[config.mk]
export PLATFORM = ihp-sg13g2
export DESIGN_NAME = vga_display_ctrl
export DESIGN_NICKNAME = d
export VERILOG_FILES = /design/src/rtl/vga_display_ctrl.sv
export SDC_FILE = /design/constraint.sdc
export NUM_CORES = 1
export LEC_CHECK = 0
export BUFFER_PORTS_ARGS = -buffer_cell sg13g2_buf_2
export CORE_ASPECT_RATIO = 1.5
export CORE_UTILIZATION = 35
export CTS_CLUSTER_SIZE = 5
export DETAILED_ROUTE_END_ITERATION = 12
export PLACE_DENSITY = 0.57
export SYNTH_ARGS = -nofsm -noshare
export SYNTH_HDL_FRONTEND = slang
export SYNTH_SLANG_ARGS = --single-unit
[constraint.sdc]
create_clock -name clk -period 3.2 [get_ports clk]
set_input_delay 0.96 -clock clk [delete_from_list [all_inputs] [get_ports clk]]
set_output_delay 0.96 -clock clk [all_outputs]
set_load 0.02 [all_outputs]
[src/rtl/vga_display_ctrl.sv]
// Display update controller: arbitrates two requesters into a one-entry shadow
// register and commits it to the live digit/instruction outputs at vertical blank.
module vga_display_ctrl #(
    parameter logic [7:0] TIMEOUT_FRAMES = 8'd180,
    parameter logic [3:0] MAX_DIGIT      = 4'd9
) (
    input  logic       clk,
    input  logic       reset,
    input  logic       vBlank,
    input  logic       req0_valid,
    input  logic [3:0] req0_digit,
    input  logic       req0_clear,
    output logic       req0_ready,
    input  logic       req1_valid,
    input  logic [3:0] req1_digit,
    input  logic       req1_clear,
    output logic       req1_ready,
    output logic [3:0] digit,
    output logic       digitEn,
    output logic       instrEn,
    output logic       busy,
    output logic       updErr
);

    typedef enum logic {
        ST_INSTR = 1'b0,
        ST_SHOW  = 1'b1
    } disp_state_t;

    logic        vb_sync1_q, vb_sync2_q, vb_prev_q, frame_tick_q;
    logic        prio_q, prio_d;
    logic        busy_q, busy_d;
    logic        sh_instr_q, sh_instr_d;
    logic [3:0]  sh_digit_q, sh_digit_d;
    logic        upd_err_q, upd_err_d;
    disp_state_t state_q, state_d;
    logic [3:0]  digit_q, digit_d;
    logic [7:0]  frame_cnt_q, frame_cnt_d;
    logic [7:0]  cnt_inc;

    logic       grant0, grant1, xfer, sel_clear, illegal;
    logic [3:0] sel_digit;

    // Handshake: a transfer happens on a cycle where reqN_valid & reqN_ready.
    // Ready is granted to at most one requester, only while the shadow is empty;
    // prio_q=0 favours req0 and flips away from the winner of every transfer.
    always_comb begin
        grant0    = req0_valid & ~busy_q & (~req1_valid | ~prio_q);
        grant1    = req1_valid & ~busy_q & (~req0_valid |  prio_q);
        xfer      = grant0 | grant1;
        sel_clear = grant1 ? req1_clear : req0_clear;
        sel_digit = grant1 ? req1_digit : req0_digit;
        illegal   = xfer & ~sel_clear & (sel_digit > MAX_DIGIT);
        cnt_inc   = (frame_cnt_q == 8'd255) ? 8'd255 : frame_cnt_q + 8'd1;
    end

    always_comb begin
        prio_d      = prio_q;
        busy_d      = busy_q;
        sh_instr_d  = sh_instr_q;
        sh_digit_d  = sh_digit_q;
        upd_err_d   = illegal;
        state_d     = state_q;
        digit_d     = digit_q;
        frame_cnt_d = frame_cnt_q;

        if (frame_tick_q && busy_q) begin
            busy_d      = 1'b0;
            frame_cnt_d = 8'd0;
            if (sh_instr_q) begin
                state_d = ST_INSTR;
            end else begin
                state_d = ST_SHOW;
                digit_d = sh_digit_q;
            end
        end else if (frame_tick_q && state_q == ST_SHOW) begin
            if (TIMEOUT_FRAMES != 8'd0 && cnt_inc == TIMEOUT_FRAMES) begin
                state_d     = ST_INSTR;
                frame_cnt_d = 8'd0;
            end else begin
                frame_cnt_d = cnt_inc;
            end
        end

        // A transfer only occurs with busy_q=0, so it never collides with a commit.
        if (xfer) begin
            prio_d = grant0;
            if (!illegal) begin
                busy_d     = 1'b1;
                sh_instr_d = sel_clear;
                sh_digit_d = sel_digit;
            end
        end
    end

    always_ff @(posedge clk) begin
        if (reset) begin
            vb_sync1_q   <= 1'b0;
            vb_sync2_q   <= 1'b0;
            vb_prev_q    <= 1'b0;
            frame_tick_q <= 1'b0;
            prio_q       <= 1'b0;
            busy_q       <= 1'b0;
            sh_instr_q   <= 1'b0;
            sh_digit_q   <= 4'd0;
            upd_err_q    <= 1'b0;
            state_q      <= ST_INSTR;
            digit_q      <= 4'd0;
            frame_cnt_q  <= 8'd0;
        end else begin
            vb_sync1_q   <= vBlank;
            vb_sync2_q   <= vb_sync1_q;
            vb_prev_q    <= vb_sync2_q;
            frame_tick_q <= vb_sync2_q & ~vb_prev_q;
            prio_q       <= prio_d;
            busy_q       <= busy_d;
            sh_instr_q   <= sh_instr_d;
            sh_digit_q   <= sh_digit_d;
            upd_err_q    <= upd_err_d;
            state_q      <= state_d;
            digit_q      <= digit_d;
            frame_cnt_q  <= frame_cnt_d;
        end
    end

    assign req0_ready = grant0;
    assign req1_ready = grant1;
    assign digit      = digit_q;
    assign digitEn    = (state_q == ST_SHOW);
    assign instrEn    = (state_q == ST_INSTR);
    assign busy       = busy_q;
    assign updErr     = upd_err_q;

endmodule

======== Word-level counts from Yosys, hierarchy flattened ========
Index checks and enable logic that the tools add are counted.
Widths: inputs -> output; s select.
word-level totals
  RAM bits ................................ 0
  input bits .............................. 15
  memory bits (read-only) ................. 0
  word-level logic and storage cells ...... 54
  output and inout port bits .............. 10
  register bits after elaboration ......... 25
  memories kept ........................... 0
  bits in latches ......................... 0
cells by class
  reduce and logical (&&, ||, !) cells .... 8
  multiplexer cells ....................... 11
  equality and inequality tests ........... 2
  $add $sub $neg .......................... 1
  shift operators ......................... 0
  magnitude comparators ................... 1
  bitwise logic cells ..................... 19
  divide/modulo/power cells ............... 0
  multipliers ............................. 0
operators with widths
  operator             count
  $eq 8x8->1 const B   2
  $mux 8               2
  $not 1->1            9
  $add 8x1->8 const B  1
  $mux 1               8
  $and 1x1->1          7
  $reduce_and 2->1     3
  $gt 4x4->1 const B   1
  $mux 4               1
  $reduce_bool 2->1    2
  $or 1x1->1           3
  $logic_and 1x1->1    2
  $reduce_or 2->1      1

======== Depth between registers and ports, before layout ========
Gate-level depths: netlist of the first run.
  depth in word-level cells ............... 9
  gate-level depth with buffers ........... 6
  depth with buffers taken out ............ 4

======== Worst setup path after synthesis of the first run ========
OpenSTA, ideal clock, no wires.
  path kind ............................... in2out
  from .................................... in req0_valid
  to ...................................... out req1_ready
  path slack .............................. 0.980 ns
  buffers on the path ..................... 0
  data required time ...................... 2.240 ns
  arrival time ............................ 1.260 ns
  stages .................................. 2
  cell sequence ........................... nor2b_1 -> nor2_1
on the way
  word-level cells in the longest chain between the ends .. 3
RTL lines
  item             line  source
  start, declared  10    input logic req0_valid,
  $not 1->1        49    grant1 = req1_valid & ~busy_q & (~req0_valid | prio_q);
  $or 1x1->1       49
  $and 1x1->1      49
  end, declared    17    output logic req1_ready,
Every way passes these cells.

======== Final worst setup path of the first run ========
Ends and elaborated chain as after synthesis.

==> out/results.ini, run 1 <==
[sta]
tns_ns = 0
fin_crit_ns = 2.39
fin_skew_ns = 0.00382
worst_slew_margin_rel_pct = 89.6
hold_viol = 0
rsz0062_at_grt = false
setup_violations = 0
slew_viol_final = 0
max_freq_mhz = 418
setup_ws_ns = 0.808
min_period_over_period_pct = 74.7
tightest_slew_ns = 0.261
drv_fanout = 0

[floorplan]
start_util_pct = 36.5
rows = 26
die-area_um2 = 14000
ios = 25
n_tap_cell = 0
die_x_um = 103
die_h_um = 137
design.core.area_um2 = 6600

[finish]
utilization_pct = 42.8
fin_area_um2 = 2830
multi_input_area_um2 = 1060
syn2layout_area_growth_pct = 17.2
diodes = 0
layout_common_cells = 25 x dfrbpq_1, 25 x tiehi, 24 x buf_2, 17 x a21oi_1, 16 x nand2_1
fill_cells = 420
drive_gt1_share_pct = 15.8
finalNetCount = 216
seqCellArea_um2 = 1220

[clocking]
cts.sinks = 25
clkTransAtPathRegs_ns = 0.05
cts_setup_buffers = 0
cts_hold_buf = 0
cts_root_buf = buf_4
clockBufferDepth = 2
cts_tree = done
cts_htree_levels = 2
cts_buffers = 5
post_cts_resized = 0
clk_latency_ns = 0.19

[detailed_routing]
ant_nets = 0
routed_wl_um = 4110
via_count = 1135
first_pass_iters = 4
drc = 0
drtIter0Drc = 100
wl_per_cell_um = 20.4
viasPerCell = 5.62

[outcome]
status = finished clean

[synth]
netlist_instances = 149
synth.top_cell.area_share_pct = 50.8
synth_area_per_cell_um2 = 16.2
synth-seq-area-share_pct = 50.8
yosys_warnings = 1
synth_area_um2 = 2410
synth_area_leaders = dfrbpq_1 51%, a21oi_1 6.4%, nor2b_1 4.9%, nand2_1 4.8%, nor2_1 4.2%
ys_types = 25
synth_seq_cells = 25
yosysTopAreaCell = dfrbpq_1

[worst_setup_path]
worstSetupPathType = primary input to output port
critPathMaxFanout = 5
arrival_ns = 1.43
r2r_start = busy
setup.worst_path.start_class = primary input
timing.critical_path.from = req0_valid
worstSetupEndpointType = output port
required_ns = 2.24

[placement]
dp_worst_setup_slack_ns = 0.810
gp_congestion = 0.524
dp_hpwl_um = 3240
placed_area_um2 = 2740
portBuffers = 24

[global_route]
grt_max_degree = 9
grtUsageTotal_pct = 4.51
grt_pass1_wl_um = 6760
antenna_found_initial = 0
grt_pass1_vias = 1130
overflow = 0

[power]
p_leak_uw = 0.244
power_density_nw_per_um2 = 221
finalPower_uw = 623
ir_drop_uv = 1620

[hold_path]
worstHoldPathType = flip-flop to flip-flop
min-delay-start = vb_prev_q

[job]
drv_cap = 0

==> state kept, by name, summed over array words and instances, names as in the netlist <==
name and cells:
busy 1, digit 4, digitEn 1, frame_cnt_q 8
frame_tick_q 1, prio_q 1, sh_digit_q 4, sh_instr_q 1
updErr 1, vb_prev_q 1, vb_sync1_q 1, vb_sync2_q 1
==> area by class of cell <==
cell class,instances,share of cell area [%]
Clock buffer,5,2.57
Clock inverter,3,0.578
Inverter,6,1.16
Multi-Input combinational cell,111,37.4
Sequential cell,25,43.4
Tie cell,25,6.42
Timing Repair Buffer,27,8.48
==> synthesized netlist by cell type, drive strengths merged <==
cell type,number
nand2b,8
a21oi,17
tiehi,1
nand2,16
buf,6
and3,1
mux2,4
nor4,2
nor2,14
dfrbpq,25
or4,1
and2,5
nand3b,1
nand3,6
nor3,5
or2,1
o21ai,9
a221oi,3
nor2b,14
inv,6
and4,4
==> metal layers <==
layer / global-route usage (%) / vias to the layer above / wire length (µm)
Metal5: 0 / - / 0
Metal4: 0 / 0 / 35
Metal3: 6.45 / 12 / 1660
Metal2: 12.6 / 516 / 2420
Metal1: - / 607 / -
==> final timing paths <==
path              slack [ns]       endpoint  cells after the start
setup / recovery        0.81     req1_ready                      4
hold / removal          0.24   frame_tick_q                      1
setup reg to reg        2.00  sh_digit_q[0]                      4
hold reg to reg         0.24   frame_tick_q                      1
==> worst max-delay path, stage by stage <==
cell and delay, ns:
buf_2 0.07, nor2b_1 0.20, nor2_1 0.09, buf_2 0.11
==> cells by family (layout without fill, tap and decap cells) <==
| kind of cell | Yosys count | in the layout | share of synthesized area (%) |
|---|---|---|---|
| buf+inv | 12 | 41 | 5.04 |
| simple gates | 78 | 78 | 29.3 |
| other cells | 1 | 25 | 0.301 |
| flops | 25 | 25 | 50.8 |
| compound gates | 29 | 29 | 11.6 |
| mux | 4 | 4 | 3.01 |
==> stage by stage <==
step           instances  hold slack, ns
6_report             202           0.236
5_1_grt              202           0.249
4_1_cts              202           0.241
3_5_place_dp         194           0.227
3_3_place_gp         194           0.223
2_1_floorplan        173           0.214
==> report_power, final <==
part           total [µW]  internal (µW)  switching [µW]
clock                 129           60.6            68.2
combinational        54.1           24.4            29.7
sequential            440            436            4.75
total                 623            521             103
(Power assumes the default switching activity.)
==> run 2, diff against run 1 <==
Settings changed: PLACE_DENSITY 0.57 to 0.59.
Clock period 3.2 ns to 2 ns, I/O delays scaled along.
==> out/results.ini, run 2 (synthesized netlist as in run 1, its figures left out) <==
[outcome]
status = finished clean

[worst_setup_path]
worstSetupEndpointType = output port
path_cells = buf_2, nor2b_1, nor2_1, buf_2
rr_endpoint = sh_digit_q[0]
rrSetupSlack_ns = 0.84  ; -1.16 ns
cpMostUsedCell = buf_2
cp_slowest_cell = nor2b_1
r2r_start = busy
rr_worst_depth = 4  ; unchanged
critPathMaxStageDelay_ns = 0.20  ; about the same
critPathMaxFanout = 5  ; unchanged
setup.worst_path.start_class = primary input
cp_num_cells = 4  ; unchanged
required_ns = 1.40  ; -0.84 ns
worstSetupPathType = primary input to output port
path_buf_inv = 2  ; unchanged
path_delay_family = simple AND/OR/NAND/NOR gates
arrival_ns = 1.09  ; -0.34 ns

[clocking]
post_cts_resized = 0  ; unchanged
clk_latency_ns = 0.19  ; about the same
cts_buffers = 5  ; unchanged
cts_tree = done
clockBufferDepth = 2  ; unchanged
cts_htree_levels = 2  ; unchanged
cts_hold_buf = 0  ; unchanged
cts.sinks = 25  ; unchanged
clkTransAtPathRegs_ns = 0.05  ; about the same
cts_setup_buffers = 0  ; unchanged
cts_root_buf = buf_4

[hold_path]
holdPathEnd = frame_tick_q
worstHoldPathType = flip-flop to flip-flop
hold_depth = 1  ; unchanged
min-delay-start = vb_prev_q

[finish]
finalNetCount = 216  ; unchanged
fill_cells = 418  ; -0.48%
diodes = 0  ; unchanged
layout_common_cells = 25 x dfrbpq_1, 25 x tiehi, 24 x buf_2, 17 x a21oi_1, 16 x nand2_1
fin_area_um2 = 2830  ; unchanged
largest_register_ffs = 8  ; unchanged
drive_gt1_share_pct = 15.8  ; unchanged
top_register = frame_cnt_q
syn2layout_area_growth_pct = 17.2  ; unchanged

[global_route]
grt_max_degree = 9  ; unchanged
antenna_found_initial = 0  ; unchanged
grt_pass1_wl_um = 6500  ; -3.8%
grt_pass1_vias = 1101  ; -2.6%
grtUsageTotal_pct = 4.30  ; -0.21 points
overflow = 0  ; unchanged

[sta]
tns_ns = 0  ; unchanged
min_period_over_period_pct = 84.3
fin_skew_ns = 0.00322  ; -0.000602 ns
slew_viol_final = 0  ; unchanged
max_freq_mhz = 593
hold_viol = 0  ; unchanged
tightest_slew_ns = 0.234  ; -0.0272 ns
rsz0062_at_grt = false
setup_violations = 0  ; unchanged
fin_crit_ns = 1.69
worst_slew_margin_rel_pct = 90.7  ; +1.1 points
drv_fanout = 0  ; unchanged

[detailed_routing]
viasPerCell = 5.39  ; -4.1%
drtIter0Drc = 62  ; -38%
first_pass_iters = 4  ; unchanged
top_layer_used = Metal4
route.metal3.wl_um = 1530  ; -8.0%
drc = 0  ; unchanged
routed_wl_um = 4020  ; -2.3%
wl_metal2_um = 2430  ; +0.58%
wl_per_cell_um = 19.9  ; -2.3%
wl_metal4_um = 61  ; +74%
via_count = 1089  ; -4.1%
ant_nets = 0  ; unchanged

[power]
p_leak_uw = 0.244  ; -0.16%
power_density_nw_per_um2 = 352  ; +60%
p_sw_share_pct = 16.2  ; -0.24 points
p_seq_share_pct = 70.8  ; +0.2 points
power_frac_comb_pct = 8.7  ; about the same
finalPower_uw = 995  ; +60%
pwr-share-clk_pct = 20.5  ; -0.2 points
ir_drop_uv = 2740  ; +70%
internal_power_uw = 833  ; +60%
p_sw_uw = 161  ; +57%

[floorplan]
start_util_pct = 36.5  ; unchanged
rows = 26  ; unchanged
die_x_um = 103  ; unchanged
ios = 25  ; unchanged
die-area_um2 = 14000  ; unchanged
n_tap_cell = 0  ; unchanged
design.core.area_um2 = 6600  ; unchanged
die_h_um = 137  ; unchanged

[placement]
dp_hpwl_um = 3290  ; +1.7%
portBuffers = 24  ; unchanged
gp_congestion = 0.509  ; -3.0%
placed_area_um2 = 2740  ; unchanged

[job]
drv_cap = 0  ; unchanged

[run 2: through the flow]
stage,util [%],setup WS [ns],cells,hold WS [ns]
floorplan,-,0.500,173,0.214
global placement,41.4,0.352,194,0.218
detailed placement,41.4,0.318,194,0.225
CTS,42.8,0.318,202,0.238
global route,42.8,0.278,202,0.238
finish,42.8,0.313,202,0.235
[run 2: final cells by class]
type	count	area [µm²]	area share (%)
inverter	6	32.7	1.16
timing repair buffer	27	240	8.48
sequential	25	1220	43.4
clock buffer	5	72.6	2.57
tie	25	181	6.42
clock inverter	3	16.3	0.578
multi-input combinational	111	1060	37.4
[run 2: how the worst max path moves through the flow]
| stage | start | end |
|---|---|---|
| floorplan | req0_valid | req1_ready |
| global placement | req0_valid | req1_ready |
| detailed placement | req0_valid | req1_ready |
| CTS | req0_valid | req1_ready |
| global route | req0_valid | req1_ready |
| finish | req0_valid | req1_ready |
[run 2: power by group through the flow]
stage                     Sequential, µW  Clock [µW]  Combinational [µW]
after global routing                 705         233                96.0
after global placement               713           0                84.2
after floorplan                      714           0                67.9
final                                704         204                86.1
after CTS                            704         214                86.1
after detailed placement             714           0                85.8
[run 2: routing by layer]
layer,up-vias,global-route usage (%)
Metal2,462,12.6
Metal1,609,-
Metal4,0,0
Metal5,-,0
Metal3,18,5.73
